The PDK used here is IHP SG13G2 with a modified .lib file: the timing, capacitance and power values were changed, while the .lef, .gds and wire RC files are unchanged. All results below are for the modified .lib, and differ from what the original PDK gives.

`config.mk`:
```
export PLATFORM = ihp-sg13g2
export DESIGN_NAME = move_collector
export DESIGN_NICKNAME = d
export VERILOG_FILES = /design/src/rtl/move_collector.sv
export SDC_FILE = /design/constraint.sdc
export NUM_CORES = 1
export LEC_CHECK = 0
export ABC_AREA = 1
export ABC_CLOCK_PERIOD_IN_PS = 3300
export BUFFER_PORTS_ARGS = -buffer_cell sg13g2_buf_2
export CAP_MARGIN = 20
export CELL_PAD_IN_SITES_DETAIL_PLACEMENT = 1
export CELL_PAD_IN_SITES_GLOBAL_PLACEMENT = 1
export CORE_MARGIN = 24
export CORE_UTILIZATION = 30
export CTS_CLUSTER_DIAMETER = 120
export CTS_CLUSTER_SIZE = 6
export DETAILED_ROUTE_END_ITERATION = 8
export GPL_TIMING_DRIVEN = 0
export LIB_FILES = /design/modified/sg13g2_stdcell_typ_1p20V_25C.lib
export PLACE_DENSITY_LB_ADDON = 0.1
export SETUP_SLACK_MARGIN = 0.2
export SKIP_LAST_GASP = 1
export SYNTH_ARGS = -nofsm -noshare
export SYNTH_HDL_FRONTEND = slang
export SYNTH_SLANG_ARGS = --single-unit
```
`constraint.sdc`:
```
create_clock -name clk -period 3.3 [get_ports clk]
set_clock_uncertainty 0.05 [all_clocks]
set_input_delay 0.165 -clock clk [delete_from_list [all_inputs] [get_ports clk]]
set_output_delay 0.165 -clock clk [all_outputs]
set_load 0.01 [all_outputs]
```
`src/rtl/move_collector.sv`:
```
// Drains NPORT local move stacks one move at a time into a single global
// output, choosing stacks round-robin and waiting RD_LAT cycles for read data.
module move_collector #(
   parameter int NPORT  = 4,
   parameter int RD_LAT = 2
) (
   input  logic                  clk,
   input  logic                  rst,
   input  logic                  enable,
   input  logic [NPORT-1:0]      stack_empty,
   output logic [NPORT-1:0]      stack_read,
   input  logic [16*NPORT-1:0]   stack_move,
   output logic [15:0]           out_move,
   output logic                  out_valid,
   input  logic                  out_ready,
   output logic                  busy,
   output logic                  drained,
   output logic [7:0]            move_count,
   output logic [1:0]            o_dbg_state
);

   localparam int SW = (NPORT > 1) ? $clog2(NPORT) : 1;
   localparam int CW = 3;

   // out_valid/out_ready: a move transfers on any edge where both are high;
   // while out_valid is high out_move is held constant, and out_ready alone
   // does nothing.
   typedef enum logic [1:0] {
      S_IDLE = 2'd0,
      S_READ = 2'd1,
      S_WAIT = 2'd2,
      S_HOLD = 2'd3
   } state_t;

   state_t          r_state;
   logic [SW-1:0]   r_sel;
   logic [SW-1:0]   r_rr_ptr;
   logic [CW-1:0]   r_wait_cnt;

   logic            w_found;
   logic [SW-1:0]   w_pick;
   logic [15:0]     w_sel_move;

   function automatic logic [SW-1:0] wrap_idx(input logic [SW-1:0] base, input int off);
      int s;
      s = int'(base) + off;
      if (s >= NPORT) s = s - NPORT;
      return SW'(s);
   endfunction

   function automatic logic [SW-1:0] next_ptr(input logic [SW-1:0] p);
      logic [SW-1:0] n;
      if (p == SW'(NPORT - 1)) n = '0;
      else                     n = p + 1'b1;
      return n;
   endfunction

   // First non-empty stack at or after the round-robin pointer.
   always_comb begin
      w_found = 1'b0;
      w_pick  = r_rr_ptr;
      for (int k = 0; k < NPORT; k++) begin
         if (!w_found && !stack_empty[wrap_idx(r_rr_ptr, k)]) begin
            w_found = 1'b1;
            w_pick  = wrap_idx(r_rr_ptr, k);
         end
      end
   end

   always_comb begin
      w_sel_move = '0;
      for (int k = 0; k < NPORT; k++) begin
         if (r_sel == SW'(k)) w_sel_move = stack_move[16*k +: 16];
      end
   end

   always_ff @(posedge clk or negedge rst) begin
      if (!rst) begin
         r_state    <= S_IDLE;
         r_sel      <= '0;
         r_rr_ptr   <= '0;
         r_wait_cnt <= '0;
         stack_read <= '0;
         out_move   <= '0;
         out_valid  <= 1'b0;
         move_count <= '0;
      end else begin
         stack_read <= '0;
         case (r_state)
            S_IDLE: begin
               // The pop pulse is registered so it is high exactly while in READ.
               if (enable && w_found) begin
                  r_sel      <= w_pick;
                  stack_read <= NPORT'(1) << w_pick;
                  r_state    <= S_READ;
               end
            end
            S_READ: begin
               r_wait_cnt <= CW'(RD_LAT - 1);
               r_state    <= S_WAIT;
            end
            S_WAIT: begin
               if (r_wait_cnt == '0) begin
                  out_move  <= w_sel_move;
                  out_valid <= 1'b1;
                  r_state   <= S_HOLD;
               end else begin
                  r_wait_cnt <= r_wait_cnt - 1'b1;
               end
            end
            S_HOLD: begin
               if (out_ready) begin
                  out_valid <= 1'b0;
                  if (move_count != 8'hFF) move_count <= move_count + 8'd1;
                  r_rr_ptr  <= next_ptr(r_sel);
                  r_state   <= S_IDLE;
               end
            end
            default: r_state <= S_IDLE;
         endcase
      end
   end

   assign busy        = (r_state != S_IDLE);
   assign drained     = (r_state == S_IDLE) && (&stack_empty);
   assign o_dbg_state = r_state;

endmodule
```
`ihp-sg13g2_excerpts/config.mk`:
```
# Some lines of ihp-sg13g2/config.mk
# A value set with ?= is a default, which the design's own settings replace.
export DONT_USE_CELLS += \
sg13g2_lgcp_1 \
sg13g2_sighold \
sg13g2_slgcp_1 \
sg13g2_dfrbp_2
export MIN_ROUTING_LAYER    ?= Metal2
export MAX_ROUTING_LAYER    ?= Metal5
```
`ihp-sg13g2_excerpts/tech.lef`:
```
# Some lines of ihp-sg13g2/lef/sg13g2_tech.lef
LAYER Metal1
  TYPE ROUTING ;
  DIRECTION HORIZONTAL ;
  PITCH 0.42 ;
  WIDTH 0.16 ;
END Metal1
LAYER Metal2
  TYPE ROUTING ;
  DIRECTION VERTICAL ;
  PITCH 0.48 ;
  WIDTH 0.20 ;
END Metal2
LAYER Metal3
  TYPE ROUTING ;
  DIRECTION HORIZONTAL ;
  PITCH 0.42 ;
  WIDTH 0.20 ;
END Metal3
LAYER Metal4
  TYPE ROUTING ;
  DIRECTION VERTICAL ;
  PITCH 0.48 ;
  WIDTH 0.20 ;
END Metal4
LAYER Metal5
  TYPE ROUTING ;
  DIRECTION HORIZONTAL ;
  PITCH 0.42 ;
  WIDTH 0.20 ;
END Metal5
# Some lines of ihp-sg13g2/lef/sg13g2_stdcell.lef
SITE CoreSite
  CLASS CORE ;
  SIZE 0.48 BY 3.78 ;
END CoreSite
```
`ihp-sg13g2_excerpts/setRC.tcl`:
```
# Some lines of ihp-sg13g2/setRC.tcl
# kohm/um and pF/um, for estimates until the routed wires are extracted.
set_layer_rc -layer Metal2 -resistance 2.53519E-03 -capacitance 1.69121E-04
set_layer_rc -layer Metal3 -resistance 1.54329E-03 -capacitance 1.82832E-04
set_layer_rc -layer Metal4 -resistance 6.31424E-04 -capacitance 1.66454E-04
set_layer_rc -layer Metal5 -resistance 6.84051E-04 -capacitance 8.57431E-05
set_wire_rc -signal -resistance 2.07259E-03 -capacitance 1.73072E-04
set_wire_rc -clock -resistance 2.48603E-03 -capacitance 1.44812E-04
```
`ihp-sg13g2_excerpts/modified/cells.lib`:
```
/* Modified .lib (not the original IHP SG13G2 values) */
/* An excerpt, not the whole library; the values are the modified ones that the flow read. Cells:
   for some kinds of gate, the type with the most total area after synthesis (run 1). It also covers
   part of the worst setup path after synthesis (run 1). Some of that path's arcs have their delay
   table, with only the index points near the path's slews and loads. Of an arc's conditions, only
   those that set its delay on the path are kept. Further tables are examples, with their first few
   index points only. Other cells, attributes and tables are omitted. */
/* /design/modified/sg13g2_stdcell_typ_1p20V_25C.lib (modified) */
library (sg13g2_stdcell_typ_1p20V_25C) {
  delay_model : table_lookup;
  capacitive_load_unit (1,pf);
  leakage_power_unit : "1pW";
  time_unit : "1ns";
  voltage_unit : "1V";
  input_threshold_pct_fall : 50;
  input_threshold_pct_rise : 50;
  nom_voltage : 1.2;
  output_threshold_pct_fall : 50;
  output_threshold_pct_rise : 50;
  slew_lower_threshold_pct_fall : 20;
  slew_lower_threshold_pct_rise : 20;
  slew_upper_threshold_pct_fall : 80;
  slew_upper_threshold_pct_rise : 80;
  power_lut_template (POWER_7x7ds1) {
    variable_1 : input_transition_time;
    variable_2 : total_output_net_capacitance;
  }
  lu_table_template (TIMING_DELAY_7x7ds1) {
    variable_1 : input_net_transition;
    variable_2 : total_output_net_capacitance;
  }
  power_lut_template (passive_POWER_7x1ds1) {
    variable_1 : input_transition_time;
  }
  cell (sg13g2_a21oi_1) {
    area : 9.072;
    cell_leakage_power : 113.332;
    pin (Y) {
      direction : "output";
      function : "!((A1*A2)+B1)";
      timing () {
        related_pin : "B1";
        timing_sense : negative_unate;
        timing_type : combinational;
        when : "(A1 * !A2)";
        cell_rise (TIMING_DELAY_7x7ds1) {
          index_1 ("0.0186, 0.0966");
          index_2 ("0.001, 0.0234, 0.039");
          values ( \
            "0.0535447, 0.215237, 0.324837", \
            "0.0864838, 0.257874, 0.367773" \
          );
        }
      }
      internal_power () {
        related_pin : "B1";
        rise_power (POWER_7x7ds1) {
          index_1 ("0.0186, 0.0966, 0.174");
          index_2 ("0.001, 0.0234, 0.039");
          values ( \
            "0.00194021, 0.00232732, 0.00229161", \
            "0.00188878, 0.00211201, 0.00215356", \
            "0.00202201, 0.00204578, 0.00209726" \
          );
        }
      }
    }
    pin (A1) {
      direction : "input";
      capacitance : 0.00331531;
    }
    pin (A2) {
      direction : "input";
      capacitance : 0.00335444;
    }
    pin (B1) {
      direction : "input";
      capacitance : 0.00316612;
    }
  }
  cell (sg13g2_and2_1) {
    area : 9.072;
    cell_leakage_power : 161.004;
    pin (X) {
      direction : "output";
      function : "(A*B)";
      timing () {
        related_pin : "A";
        timing_sense : positive_unate;
        timing_type : combinational;
        cell_rise (TIMING_DELAY_7x7ds1) {
          index_1 ("0.0186, 0.0966");
          index_2 ("0.001, 0.0234");
          values ( \
            "0.0702754, 0.143187", \
            "0.104396, 0.17834" \
          );
        }
      }
    }
    pin (A) {
      direction : "input";
      capacitance : 0.00366129;
    }
    pin (B) {
      direction : "input";
      capacitance : 0.00365201;
    }
  }
  cell (sg13g2_buf_8) {
    area : 23.5872;
    cell_leakage_power : 782.74;
    pin (X) {
      direction : "output";
      function : "A";
      timing () {
        related_pin : "A";
        timing_sense : positive_unate;
        timing_type : combinational;
        cell_rise (TIMING_DELAY_7x7ds1) {
          index_1 ("0.3294, 0.6408, 1.263");
          index_2 ("0.001, 0.1872");
          values ( \
            "0.292304, 0.445145", \
            "0.38548, 0.556478", \
            "0.512067, 0.71656" \
          );
        }
      }
    }
    pin (A) {
      direction : "input";
      capacitance : 0.0087371;
    }
  }
  cell (sg13g2_dfrbpq_1) {
    area : 48.9888;
    cell_leakage_power : 811.72;
    pin (Q) {
      direction : "output";
      function : "IQ";
      timing () {
        related_pin : "CLK";
        timing_sense : non_unate;
        timing_type : rising_edge;
        cell_rise (TIMING_DELAY_7x7ds1) {
          index_1 ("0.0186, 0.0966");
          index_2 ("0.001, 0.0234, 0.039");
          values ( \
            "0.189138, 0.268083, 0.320495", \
            "0.234598, 0.314239, 0.366792" \
          );
        }
      }
    }
    pin (CLK) {
      direction : "input";
      capacitance : 0.00304665;
      internal_power () {
        rise_power (passive_POWER_7x1ds1) {
          index_1 ("0.0186, 0.0966");
          values ( \
            "0.0104945, 0.0101275" \
          );
        }
      }
    }
    pin (D) {
      direction : "input";
      capacitance : 0.00156158;
    }
    pin (RESET_B) {
      direction : "input";
      capacitance : 0.00559533;
    }
    ff (IQ,IQN) {
      clear : "RESET_B'";
      clocked_on : "CLK";
      next_state : "D";
    }
  }
  cell (sg13g2_inv_1) {
    area : 5.4432;
    cell_leakage_power : 107.105;
    pin (Y) {
      direction : "output";
      function : "!(A)";
    }
    pin (A) {
      direction : "input";
      capacitance : 0.00424383;
    }
  }
  cell (sg13g2_inv_4) {
    area : 10.8864;
    pin (Y) {
      direction : "output";
      function : "!(A)";
      timing () {
        related_pin : "A";
        timing_sense : negative_unate;
        timing_type : combinational;
        cell_fall (TIMING_DELAY_7x7ds1) {
          index_1 ("0.174, 0.3294");
          index_2 ("0.001, 0.0936, 0.156");
          values ( \
            "0.0583035, 0.221375, 0.286696", \
            "0.072788, 0.295584, 0.379711" \
          );
        }
      }
    }
    pin (A) {
      direction : "input";
      capacitance : 0.0166072;
    }
  }
  cell (sg13g2_mux2_1) {
    area : 18.144;
    cell_leakage_power : 243.876;
    pin (X) {
      direction : "output";
      function : "(!S*A0)+(S*A1)";
      timing () {
        related_pin : "A0";
        timing_sense : positive_unate;
        timing_type : combinational;
        cell_rise (TIMING_DELAY_7x7ds1) {
          index_1 ("0.0186, 0.0966, 0.174");
          index_2 ("0.001, 0.0234, 0.039");
          values ( \
            "0.0863164, 0.163473, 0.211971", \
            "0.125117, 0.202637, 0.251241", \
            "0.151521, 0.230016, 0.278776" \
          );
        }
      }
    }
    pin (A0) {
      direction : "input";
      capacitance : 0.00333666;
    }
    pin (A1) {
      direction : "input";
      capacitance : 0.00346153;
    }
    pin (S) {
      direction : "input";
      capacitance : 0.00606037;
    }
  }
  cell (sg13g2_nand3_1) {
    area : 9.072;
    cell_leakage_power : 82.8256;
    pin (Y) {
      direction : "output";
      function : "!(A*B*C)";
      timing () {
        related_pin : "A";
        timing_sense : negative_unate;
        timing_type : combinational;
        cell_rise (TIMING_DELAY_7x7ds1) {
          index_1 ("0.0186, 0.0966");
          index_2 ("0.001, 0.0234, 0.039");
          values ( \
            "0.0394526, 0.137656, 0.204244", \
            "0.0759131, 0.203847, 0.272575" \
          );
        }
      }
    }
    pin (A) {
      direction : "input";
      capacitance : 0.00334053;
    }
    pin (B) {
      direction : "input";
      capacitance : 0.00349101;
    }
    pin (C) {
      direction : "input";
      capacitance : 0.00345584;
    }
  }
  cell (sg13g2_nor2_1) {
    area : 7.2576;
    cell_leakage_power : 165.847;
    pin (Y) {
      direction : "output";
      function : "!(A+B)";
      internal_power () {
        related_pin : "B";
        rise_power (POWER_7x7ds1) {
          index_1 ("0.0186, 0.0966");
          index_2 ("0.001, 0.0234, 0.039");
          values ( \
            "0.00178203, 0.00211535, 0.00211735", \
            "0.00171549, 0.00191327, 0.00194161" \
          );
        }
      }
    }
    pin (A) {
      direction : "input";
      capacitance : 0.00465224;
    }
    pin (B) {
      direction : "input";
      capacitance : 0.00446616;
    }
  }
  cell (sg13g2_nor2_2) {
    area : 10.8864;
    pin (Y) {
      direction : "output";
      function : "!(A+B)";
      timing () {
        related_pin : "B";
        timing_sense : negative_unate;
        timing_type : combinational;
        cell_rise (TIMING_DELAY_7x7ds1) {
          index_1 ("0.0186, 0.0966");
          index_2 ("0.001, 0.0234, 0.039, 0.0648");
          values ( \
            "0.0571521, 0.182744, 0.266754, 0.40436", \
            "0.0949162, 0.245165, 0.331062, 0.469632" \
          );
        }
      }
    }
    pin (A) {
      direction : "input";
      capacitance : 0.00887908;
    }
    pin (B) {
      direction : "input";
      capacitance : 0.00857461;
    }
  }
  cell (sg13g2_o21ai_1) {
    area : 9.072;
    cell_leakage_power : 150.702;
    pin (Y) {
      direction : "output";
      function : "!((A1+A2)*B1)";
      timing () {
        related_pin : "A1";
        timing_sense : negative_unate;
        timing_type : combinational;
        cell_rise (TIMING_DELAY_7x7ds1) {
          index_1 ("0.0186, 0.0966, 0.174");
          index_2 ("0.001, 0.0234");
          values ( \
            "0.131009, 0.438309", \
            "0.186883, 0.501823", \
            "0.223213, 0.556179" \
          );
        }
      }
    }
    pin (A1) {
      direction : "input";
      capacitance : 0.00438302;
    }
    pin (A2) {
      direction : "input";
      capacitance : 0.00434278;
    }
    pin (B1) {
      direction : "input";
      capacitance : 0.00417252;
    }
  }
  cell (sg13g2_or4_2) {
    area : 16.3296;
    cell_leakage_power : 227.914;
    pin (X) {
      direction : "output";
      function : "(A+B+C+D)";
      timing () {
        related_pin : "A";
        timing_sense : positive_unate;
        timing_type : combinational;
        cell_rise (TIMING_DELAY_7x7ds1) {
          index_1 ("0.0186, 0.0966");
          index_2 ("0.001, 0.0468");
          values ( \
            "0.129784, 0.256073", \
            "0.205575, 0.332282" \
          );
        }
      }
    }
    pin (A) {
      direction : "input";
      capacitance : 0.00313286;
    }
    pin (B) {
      direction : "input";
      capacitance : 0.00304406;
    }
    pin (C) {
      direction : "input";
      capacitance : 0.00300547;
    }
    pin (D) {
      direction : "input";
      capacitance : 0.00290123;
    }
  }
  cell (sg13g2_xnor2_1) {
    area : 14.5152;
    cell_leakage_power : 385.639;
    pin (Y) {
      direction : "output";
      function : "!(A^B)";
      timing () {
        related_pin : "A";
        timing_sense : non_unate;
        timing_type : combinational;
        cell_rise (TIMING_DELAY_7x7ds1) {
          index_1 ("0.0186, 0.0966, 0.174");
          index_2 ("0.001, 0.0234");
          values ( \
            "0.0598357, 0.205057", \
            "0.0901316, 0.240441", \
            "0.108952, 0.271004" \
          );
        }
      }
    }
    pin (A) {
      direction : "input";
      capacitance : 0.00624019;
    }
    pin (B) {
      direction : "input";
      capacitance : 0.00564802;
    }
  }
}
```
Results with the modified .lib:
Use of the excerpt's cells after synthesis (run 1).
Instances and area: dfrbpq_1 (number 38, area of all instances 1861.6 µm²); a21oi_1 (number 34, area of all instances 308.4 µm²); nor2_1 (number 30, area of all instances 217.7 µm²); nand3_1 (number 21, area of all instances 190.5 µm²); o21ai_1 (number 16, area of all instances 145.2 µm²); inv_1 (number 26, area of all instances 141.5 µm²); and2_1 (number 13, area of all instances 117.9 µm²); xnor2_1 (number 7, area of all instances 101.6 µm²); buf_8 (number 4, area of all instances 94.3 µm²); nor2_2 (number 3, area of all instances 32.7 µm²); mux2_1 (number 1, area of all instances 18.1 µm²); or4_2 (number 1, area of all instances 16.3 µm²); inv_4 (number 1, area of all instances 10.9 µm²); types not in the excerpt (15) (number 66, area of all instances 682.2 µm²); all cells (number 261, area of all instances 3939.1 µm²).

Cell delays on the worst setup path before layout (run 1). No wires, ideal clock.

Kind: register to register. Clock arrival at the launching flip-flop: 0.0000 ns.

Arcs: dfrbpq_1 (pins CLK->Q, edge in and out rise->rise, input transition 0.0000 ns, fanout 4, load capacitance 0.0361 pF, arc delay 0.2997 ns, output arrival 0.2997 ns); inv_4 (pins A->Y, edge in and out rise->fall, input transition 0.1863 ns, fanout 3, load capacitance 0.0215 pF, arc delay 0.0965 ns, output arrival 0.3962 ns); nor2_2 (pins B->Y, edge in and out fall->rise, input transition 0.0709 ns, fanout 2, load capacitance 0.0117 pF, arc delay 0.1503 ns, output arrival 0.5466 ns); inv_2 (pins A->Y, edge in and out rise->fall, input transition 0.1356 ns, fanout 3, load capacitance 0.0157 pF, arc delay 0.1013 ns, output arrival 0.6478 ns); nor3_2 (pins C->Y, edge in and out fall->rise, input transition 0.0723 ns, fanout 2, load capacitance 0.0131 pF, arc delay 0.2174 ns, output arrival 0.8652 ns); inv_2 (pins A->Y, edge in and out rise->fall, input transition 0.2274 ns, fanout 2, load capacitance 0.0124 pF, arc delay 0.1127 ns, output arrival 0.9780 ns); nor2_2 (pins B->Y, edge in and out fall->rise, input transition 0.0839 ns, fanout 7, load capacitance 0.0450 pF, arc delay 0.3526 ns, output arrival 1.3306 ns); buf_8 (pins A->X, edge in and out rise->rise, input transition 0.3723 ns, fanout 10, load capacitance 0.0458 pF, arc delay 0.3425 ns, output arrival 1.6731 ns); nor2_1 (pins B->Y, edge in and out rise->fall, input transition 0.0959 ns, fanout 1, load capacitance 0.0031 pF, arc delay 0.0922 ns, output arrival 1.7653 ns); a21oi_1 (pins B1->Y, edge in and out fall->rise, input transition 0.0615 ns, fanout 1, load capacitance 0.0016 pF, arc delay 0.0758 ns, output arrival 1.8411 ns).

Data arrival time: 1.8411 ns. Data required time: 3.0952 ns. Slack: 1.2541 ns.

Results with the modified .lib:
==> results.cfg, run 1 <==
[logic_synthesis]
synth.net_count = 333
avgSynthCellArea_sq_um = 15.1
synth_top_area_frac = 0.473
yosysTopAreaCell = dfrbpq_1
netlist_area_sq_mm = 0.00394
synthCells = 261
yosysSeqAreaShare = 0.473
yosysWarnings = 1
ys_top_cells_by_area = dfrbpq_1 47%, a21oi_1 7.8%, nor2_1 5.5%, a221oi_1 5.2%, nand3_1 4.8%
ys_seq_elements = 38
ys_types = 28

[drt]
drt-initial-drc-count = 71
via_per_inst = 5.42
wirelength_um = 12400
dr.pass1.iters = 4
drtAntennaViolNets = 0
wire_per_inst_um = 29.0
via_count = 2309
drc_errors = 0

[sta]
tightest_slew_ns = 0.523
min_period_ns = 2.83
fmax_mhz = 353
tns_ns = 0
period_share = 0.858
setup_viol = 0
hold_viol = 0
final_max_slew_viol_count = 0
rsz0062_at_grt = yes
drv_fanout = 0
max_slew_margin = 0.792

[grt]
grt_pass1_vias = 2582
grt.overflow.total = 0
grt_pass1_wl_um = 18200
grt_usage = 0.0635
grt_max_degree = 9
antenna_found_initial = 0

[setup_path]
reg2regPathDepth = 8
cp_slowest_stage_delay_ns = 0.45
crit_buf_inv = 5
cp_max_fo = 8
critPathKind = flip-flop to flip-flop
cp_num_cells = 8
crit_arrival_ns = 3.10
crit_chain = buf_4, buf_1, inv_1, nor2_2, buf_1, buf_1, a221oi_1, a21oi_1
cp-start-kind = flip-flop
cp_slowest_cell = buf_1
endpoint_kind = flip-flop
crit_family = buffers and inverters
cp.required_ns = 3.57
cpMostUsedCell = buf_1

[layout]
final_net_count = 498
drive_above_1_share = 0.326
nFillCells = 923
syn_to_final_growth_pct = 44.1
final_area_sq_mm = 0.00568
diodes = 0
final_core_util = 0.453

[placement]
hpwlAfterDp_um = 9970
port_buffers = 104
place_congestion = 0.547
post_dp_cell_area_sq_mm = 0.00501

[die]
start_util = 0.315
rows = 29
core_sq_mm = 0.0125
fp.dieW_um = 163
io_pins = 105
die_area_sq_mm = 0.0264
taps = 0
die-height_um = 163

[clock_network]
cts-root-buf = buf_4
cts_buffer_depth = 2
numCtsBuffers = 9
clkSinkCount = 38
h-tree-depth = 3
clk_pin_slew_ns = 0.09
cts_tree = done
clock_latency_ns = 0.48

[outcome]
outcome = completed

[job]
maxCapViolations = 0

[pwr]
p_leak_nw = 755
max-vdd-ir-drop_mv = 4.80
powerDensity_mw_per_mm2 = 364

[hold_path]
holdPathStages = 4
hp-class = input port to flip-flop
==> per-layer routing <==
metal	track usage	wire (um)	up-vias
Metal4	0	3	0
Metal5	0	0	-
Metal1	-	-	1249
Metal2	0.154	6750	1056
Metal3	0.105	5620	4
==> cells in the mapped netlist <==
master / number
a21o_1: 2
inv_1: 26
buf_1: 4
inv_2: 2
and3_1: 2
inv_4: 1
mux2_1: 1
nor4_1: 2
buf_8: 4
nor3_1: 2
nand3_1: 21
nor2_1: 30
a221oi_1: 14
nand2b_1: 2
nand2_1: 23
xnor2_1: 7
nor2b_1: 5
a21oi_2: 1
dfrbpq_1: 38
or4_2: 1
o21ai_1: 16
nor3_2: 2
a21oi_1: 34
buf_2: 1
and2_1: 13
nor2_2: 3
xor2_1: 2
buf_4: 2
==> flip-flops by register name, indices dropped and copies added, names as in the netlist <==
signal       flops
r_wait_cnt       3
r_rr_ptr         2
stack_read       4
r_sel            2
out_valid        1
out_move        16
move_count       8
o_dbg_state      2
==> worst register-to-register path: stages, from the launching register on <==
cell	delay (ns)
dfrbpq_1	0.24
buf_4	0.18
buf_1	0.40
inv_1	0.25
nor2_2	0.41
buf_1	0.36
buf_1	0.45
a221oi_1	0.20
a21oi_1	0.12
==> layout make-up <==
| cell class | instances | area, sq um | share of cell area |
|---|---|---|---|
| Buffer | 11 | 161 | 0.0285 |
| Timing Repair Buffer | 154 | 1570 | 0.277 |
| Sequential cell | 38 | 1860 | 0.328 |
| Multi-Input combinational cell | 183 | 1760 | 0.310 |
| Inverter | 29 | 169 | 0.0297 |
| Clock buffer | 11 | 149 | 0.0262 |
==> path summary, 6_finish.rpt <==
| path | startpoint | endpoint | slack (ns) |
|---|---|---|---|
| max | r_sel[0]$_DFFE_PN0P_ | out_move[11]$_DFFE_PN0P_ | 0.47 |
| min | stack_move[33] | out_move[1]$_DFFE_PN0P_ | 0.07 |
| max reg2reg | r_sel[0]$_DFFE_PN0P_ | out_move[11]$_DFFE_PN0P_ | 0.47 |
| min reg2reg | move_count[5]$_DFFE_PN0P_ | move_count[5]$_DFFE_PN0P_ | 0.33 |
| max in group asynchronous | rst | o_dbg_state[1]$_DFFE_PN0P_ | 1.20 |
| min in group asynchronous | rst | out_move[4]$_DFFE_PN0P_ | 0.19 |
==> stage by stage <==
stage	total power [mW]	instances	worst slack [ns]	hold slack, ns
after floorplan	1.52	261	1.25	0.232
after global placement	1.82	365	0.887	0.295
after detailed placement	1.87	382	0.238	0.308
after CTS	2.09	422	0.200	0.0567
after global routing	2.24	426	0.173	0.0602
final	2.07	426	0.470	0.0682
==> placed cells by master, fill, tap and decap left out, types with 2 or more instances in the layout <==
| cell type | Yosys | routed |
|---|---|---|
| nor4_1 | 2 | 2 |
| inv_2 | 2 | 3 |
| a21oi_1 | 34 | 34 |
| dlygate4sd3_1 | 0 | 29 |
| inv_1 | 26 | 25 |
| buf_8 | 4 | 4 |
| buf_4 | 2 | 11 |
| nand2b_1 | 2 | 2 |
| nor2_1 | 30 | 28 |
| nor2_2 | 3 | 5 |
| nand2_1 | 23 | 22 |
| a221oi_1 | 14 | 14 |
| nor3_2 | 2 | 2 |
| dfrbpq_1 | 38 | 38 |
| and2_1 | 13 | 13 |
| xnor2_1 | 7 | 7 |
| xor2_1 | 2 | 2 |
| buf_2 | 1 | 110 |
| a21o_1 | 2 | 2 |
| o21ai_1 | 16 | 16 |
| nor3_1 | 2 | 2 |
| nand3_1 | 21 | 21 |
| buf_1 | 4 | 22 |
| nor2b_1 | 5 | 5 |
| and3_1 | 2 | 2 |
==> kinds of logic (layout without fill, tap and decap cells) <==
kind of cell,count (synthesis),count (layout),share of synthesized area
buffers and inverters,40,205,0.0834
flip-flops,38,38,0.473
multiplexers,1,1,0.00461
AND/OR/NAND/NOR,106,106,0.229
XOR/XNOR,9,9,0.0332
AO/OA/AOI/OAI,67,67,0.177
==> where the power goes <==
part / internal [mW] / switching, mW
clock: 0.0775 / 0.114
sequential: 0.828 / 0.0828
combinational: 0.354 / 0.608
total: 1.26 / 0.805
==> what timing repair did <==
action	4_1_cts	5_1_grt
setup endpoints to repair	0	14
hold buffers	29	0
resized for setup	0	7
endpoints found under the hold margin	15	0
setup buffers	0	4
No activity file was read; power rests on OpenSTA's default activity.
==> inputs of run 2 (changes only) <==
- ABC_CLOCK_PERIOD_IN_PS: 3300 -> 2620
- BUFFER_PORTS_ARGS: -buffer_cell sg13g2_buf_2 -> -buffer_cell sg13g2_buf_1
- clock period: 3.3 -> 2.62 ns (I/O delays scaled with it)
Results with the modified .lib:
==> run 2 against run 1 <==
  * Worst hold slack worse by 0.019 ns
  * Die area stayed put
  * Sequential share of layout area is 0.82 points lower
  * Sequential power up 26%
  * Combinational power is 39% higher
  * Global-route usage up 0.41 points
  * First-iteration DRC count rose by 66%
  * Final cell count up 4.2%
  * Critical path type is now flip-flop to output port
==> results.cfg, run 2 (synthesized netlist as in run 1, its figures left out) <==
[outcome]
outcome = completed

[sta]
tns_ns = 0
drv_fanout = 0
rsz0062_at_grt = yes
min_period_ns = 2.33
fmax_mhz = 429
hold_viol = 0
tightest_slew_ns = 0.510
period_share = 0.890
setup_viol = 0
max_slew_margin = 0.797
final_max_slew_viol_count = 0

[setup_path]
cp_slowest_stage_delay_ns = 0.26
critPathKind = flip-flop to output port
crit_buf_inv = 4
crit_chain = buf_8, buf_16, inv_8, nand2_2, nand3_1, and2_1, and3_1, nand2b_1, nor2_1, buf_2
cp_max_fo = 8
crit_arrival_ns = 2.15
crit_family = simple AND/OR/NAND/NOR gates
cp-start-kind = flip-flop
cp.required_ns = 2.44
endpoint_kind = output port
cp_slowest_cell = dfrbpq_2

[grt]
grt.overflow.total = 0
grt_max_degree = 9
grt_pass1_vias = 2657
grt_usage = 0.0676
grt_pass1_wl_um = 19500
antenna_found_initial = 0

[drt]
via_count = 2401
wl_metal3_um = 5900
dr.pass1.iters = 4
drt-initial-drc-count = 118
wire_per_inst_um = 29.4
wirelength_um = 13100
wl_metal4_um = 65
drc_errors = 0
drt-metal2-wl_um = 7090
via_per_inst = 5.41
highest_layer = Metal4
drtAntennaViolNets = 0

[layout]
top_regs = out_move (16), move_count (8), stack_read (4)
layout_commonest_cell = buf_1
regMostFlops = out_move
syn_to_final_growth_pct = 48.0
drive_above_1_share = 0.135
largest_reg_flops = 16
diodes = 0
final_cell_mix = 133 x buf_1, 36 x dfrbpq_1, 34 x a21oi_1
final_area_sq_mm = 0.00583
final_net_count = 516

[die]
fp.dieW_um = 163
die_area_sq_mm = 0.0264
core_sq_mm = 0.0125
rows = 29
die-height_um = 163
start_util = 0.315
io_pins = 105
taps = 0

[placement]
hpwlAfterDp_um = 9940
port_buffers = 104
post_dp_cell_area_sq_mm = 0.00482
place_congestion = 0.552

[clock_network]
cts_tree = done
cts_buffer_depth = 2
clk_pin_slew_ns = 0.09
numCtsBuffers = 9
cts-root-buf = buf_4
clkSinkCount = 38
h-tree-depth = 3
clock_latency_ns = 0.49

[hold_path]
hp-class = input port to flip-flop

[pwr]
powerDensity_mw_per_mm2 = 469
p_total_mw = 2.74
max-vdd-ir-drop_mv = 9.18
p_leak_nw = 735

[job]
maxCapViolations = 0
## run 2: cell types whose count changed in the layout (fill, tap and decap cells not counted), moves of 3 or more
cell     before  now
buf_1        22  133
buf_16        0    3
buf_2       110   10
buf_4        11   15
nand2_1      22   12
nand2_2       1   11
## run 2: report_power, final
| group | internal [mW] | switching [mW] | total (mW) |
|---|---|---|---|
| registers | 1.05 | 0.103 | 1.15 |
| logic | 0.498 | 0.841 | 1.34 |
| clock network | 0.0978 | 0.152 | 0.251 |
## run 2: path summary, 6_finish.rpt
| path | start | to | slack [ns] | depth (start not counted) |
|---|---|---|---|---|
| setup / recovery | r_rr_ptr[0]$_DFFE_PN0P_ | drained | 0.29 | 10 |
| hold / removal | stack_move[33] | out_move[1]$_DFFE_PN0P_ | 0.05 | 4 |
| setup reg to reg | r_sel[1]$_DFFE_PN0P_ | out_move[0]$_DFFE_PN0P_ | 0.37 | 8 |
| hold reg to reg | move_count[4]$_DFFE_PN0P_ | move_count[4]$_DFFE_PN0P_ | 0.34 | 1 |
| max in group asynchronous | rst | out_move[7]$_DFFE_PN0P_ | 0.96 | 4 |
| min in group asynchronous | rst | out_move[3]$_DFFE_PN0P_ | 0.30 | 2 |
## run 2: final cells by class
class / instances / area, sq um
Multi-Input combinational cell: 183 / 1810
Sequential cell: 38 / 1870
Clock buffer: 11 / 149
Timing Repair Buffer: 172 / 1670
Fill cell: 908 / 6690
Inverter: 29 / 180
Buffer: 11 / 163
## run 2: metrics by stage
| step | util | hold slack (ns) | setup WS (ns) | cells |
|---|---|---|---|---|
| after floorplan | - | 0.198 | 0.574 | 261 |
| after global placement | 0.375 | 0.294 | 0.0574 | 365 |
| after detailed placement | 0.385 | 0.303 | -0.400 | 382 |
| after CTS | 0.446 | 0.0292 | 0.201 | 428 |
| after global routing | 0.466 | 0.0289 | 0.0954 | 444 |
| final | 0.466 | 0.0492 | 0.288 | 444 |
## run 2: what timing repair did
action,CTS,global route
setup endpoints to repair,23,18
resized for setup,28,19
hold buffers,29,0
cloned,0,0
setup buffers,6,16
hold endpoints to repair,15,0
pin swaps,5,8
## run 2: routing by layer
| layer | vias up | global-route usage |
|---|---|---|
| Metal5 | - | 0 |
| Metal4 | 0 | 0 |
| Metal3 | 14 | 0.108 |
| Metal2 | 1106 | 0.169 |
| Metal1 | 1281 | - |
## run 2: tightest hold or removal path: cells and delay by family
kind                   cells  cell delay [ns]
AND/OR/NAND/NOR            2             0.20
buffers and inverters      1             0.10
AO/OA/AOI/OAI              1             0.08
==> inputs of run 3 (changes only) <==
- ABC_AREA: 1 -> default
Results with the modified .lib:
==> run 3 against run 2 <==
  * Critical path type is now flip-flop to flip-flop
  * Wire length fell by 19%
  * Largest cell class unchanged
  * Largest power group is now registers
  * Count of clock-buffer cells in the layout did not move
  * Sequential power barely moved
  * Highest routed layer unchanged
  * Cell area fell by 13%
==> results.cfg, run 3 <==
[outcome]
outcome = completed

[clock_network]
cts-root-buf = buf_4
h-tree-depth = 3
clock_latency_ns = 0.49
cts_tree = done
cts_hold_repair.buffers = 0
clk_pin_slew_ns = 0.09
numCtsBuffers = 9
cts_buffer_depth = 2
clkSinkCount = 38

[sta]
hold_viol = 0
period_share = 0.866
setup_viol = 0
fmax_mhz = 441
rsz0062_at_grt = no
holdWs_ns = 0.0305
max_slew_margin = 0.789
min_period_ns = 2.27
tightest_slew_ns = 0.530
drv_fanout = 0
final_max_slew_viol_count = 0

[grt]
grt_usage = 0.0543
antenna_found_initial = 0
grt_pass1_wl_um = 15400
grt.overflow.total = 0
grt_pass1_vias = 2003
grt_max_degree = 9

[layout]
seq_area_sq_mm = 0.00186
nFillCells = 875
fin_cells = 312
diodes = 0
final_cell_mix = 114 x buf_1, 37 x dfrbpq_1, 18 x mux2_1
final_net_count = 384
final_area_sq_mm = 0.00510
multi_input_area_sq_mm = 0.00181
layout_commonest_cell = buf_1
drive_above_1_share = 0.122
largest_reg_flops = 16
top_regs = out_move (16), move_count (8), stack_read (4)
regMostFlops = out_move
syn_to_final_growth_pct = 30.5

[logic_synthesis]
ys_seq_elements = 38
synth.net_count = 250
synth_top_area_frac = 0.476
ys_top_cells_by_area = dfrbpq_1 48%, mux4_1 16%, mux2_1 8.4%, o21ai_1 2.8%, a21oi_1 2.3%
netlist_area_sq_mm = 0.00391
yosysMostFrequentCell = dfrbpq_1
synth_comb_area_leader = multiplexers
synthCells = 178
avgSynthCellArea_sq_um = 22.0
synth_mux_area_frac = 0.245
synth_compound_area_frac = 0.0650
yosysTopAreaCell = dfrbpq_1
yosysWarnings = 1
synth-simple-area-share = 0.149
synth_xor_area_frac = 0.00371
yosysSeqAreaShare = 0.476
ys_types = 33
synthFlopType = dfrbpq_1
ys_top_cells_by_count = 38 x dfrbpq_1, 18 x mux2_1, 16 x mux4_1

[hold_path]
hp-class = input port to flip-flop
hold_start = stack_move[27]
holdPathStages = 3
worstHoldEndpoint = out_move[11]$_DFFE_PN0P_

[drt]
drt-initial-drc-count = 72
via_per_inst = 5.82
drc_errors = 0
dr.pass1.iters = 3
wirelength_um = 10600
wire_per_inst_um = 33.9
drtAntennaViolNets = 0
via_count = 1817

[die]
taps = 0
start_util = 0.313
die_area_sq_mm = 0.0263
fp.dieW_um = 162
core_sq_mm = 0.0125
io_pins = 105
die-height_um = 162
rows = 29

[setup_path]
crit_arrival_ns = 2.57
worstReg2RegEnd = out_move[3]$_DFFE_PN0P_
reg2regPathDepth = 10
endpoint_kind = flip-flop
r2r-start = o_dbg_state[1]$_DFFE_PN0P_
cp.required_ns = 2.92
rrSetupSlack_ns = 0.35
critPathKind = flip-flop to flip-flop
cp_max_fo = 8
cp-start-kind = flip-flop

[placement]
dp_cells = 295
place_congestion = 0.578
port_buffers = 102
hpwlAfterDp_um = 8710
post_dp_cell_area_sq_mm = 0.00476

[pwr]
p_total_mw = 2.47
powerDensity_mw_per_mm2 = 484
max-vdd-ir-drop_mv = 10.5
p_leak_nw = 831

[job]
maxCapViolations = 0
run 3: changes by cell type after synthesis, sizes merged, moves of 5 or more:
cell / delta
a21oi: -25
mux4: +16
mux2: +18
nand3b: +5
xnor2: -7
a221oi: -12
inv: -20
nand2b: +9
nand2: -17
nor2: -24
and2: -10
nand3: -14
run 3: repair_timing:
action                                  CTS  global route
gates resized for setup                  15             7
endpoints found under the setup margin   29            17
setup buffers                             3             3
pin swaps                                 2             2
run 3: metrics by stage:
step,utilization,setup TNS [ns],worst slack (ns)
6_report,0.409,0,0.352
5_1_grt,0.409,0,0.218
4_1_cts,0.400,0,0.201
3_5_place_dp,0.381,-7.57,-0.746
2_1_floorplan,-,0,0.781
3_3_place_gp,0.373,0,0.106
run 3: cell families (layout without fill, tap and decap cells):
| logic type | Yosys count | count (layout) |
|---|---|---|
| compound gates | 26 | 26 |
| flops | 38 | 38 |
| buf+inv | 19 | 153 |
| xor+xnor | 1 | 1 |
| simple gates | 59 | 59 |
| mux | 35 | 35 |
run 3: critical path, stage by stage, from the launching register on:
cell,delay [ns]
dfrbpq_2,0.28
buf_16,0.16
buf_8,0.16
nand2b_2,0.09
or3_2,0.30
nand2b_1,0.20
buf_8,0.22
buf_16,0.17
buf_16,0.17
buf_16,0.17
mux2_1,0.15
run 3: report_power, final:
part,switching [mW],internal [mW]
clock network,0.147,0.0977
logic,0.515,0.546
registers,0.117,1.05
run 3: area by class of cell:
| class | instances | area share |
|---|---|---|
| plain buffers | 10 | 0.0437 |
| clock buffers | 11 | 0.0292 |
| inverters | 9 | 0.00960 |
| multi-input cells | 121 | 0.355 |
| flip-flops and latches | 38 | 0.365 |
| repair buffers | 123 | 0.198 |
run 3: metal layers:
layer | GRT usage | share of wire | vias up | wire [um]
Metal4 | 0 | 0.00095 | 0 | 10
Metal2 | 0.137 | 0.56 | 843 | 5950
Metal3 | 0.0859 | 0.44 | 4 | 4620
Metal1 | - | - | 970 | -
Metal5 | 0 | 0 | - | 0
run 3: how the worst max path moves through the flow:
stage / cells past startpoint / startpoint / slack, ns / endpoint
2_1_floorplan: 5 / o_dbg_state[0]$_DFFE_PN0P_ / 0.78 / stack_read[0]$_DFF_PN0_
3_3_place_gp: 1 / rst / 0.11 / move_count[2]$_DFFE_PN0P_
3_5_place_dp: 10 / o_dbg_state[1]$_DFFE_PN0P_ / -0.75 / out_move[1]$_DFFE_PN0P_
4_1_cts: 10 / o_dbg_state[1]$_DFFE_PN0P_ / 0.20 / out_move[3]$_DFFE_PN0P_
5_1_grt: 6 / r_sel[1]$_DFFE_PN0P_ / 0.22 / out_move[1]$_DFFE_PN0P_
6_report: 10 / o_dbg_state[1]$_DFFE_PN0P_ / 0.35 / out_move[3]$_DFFE_PN0P_
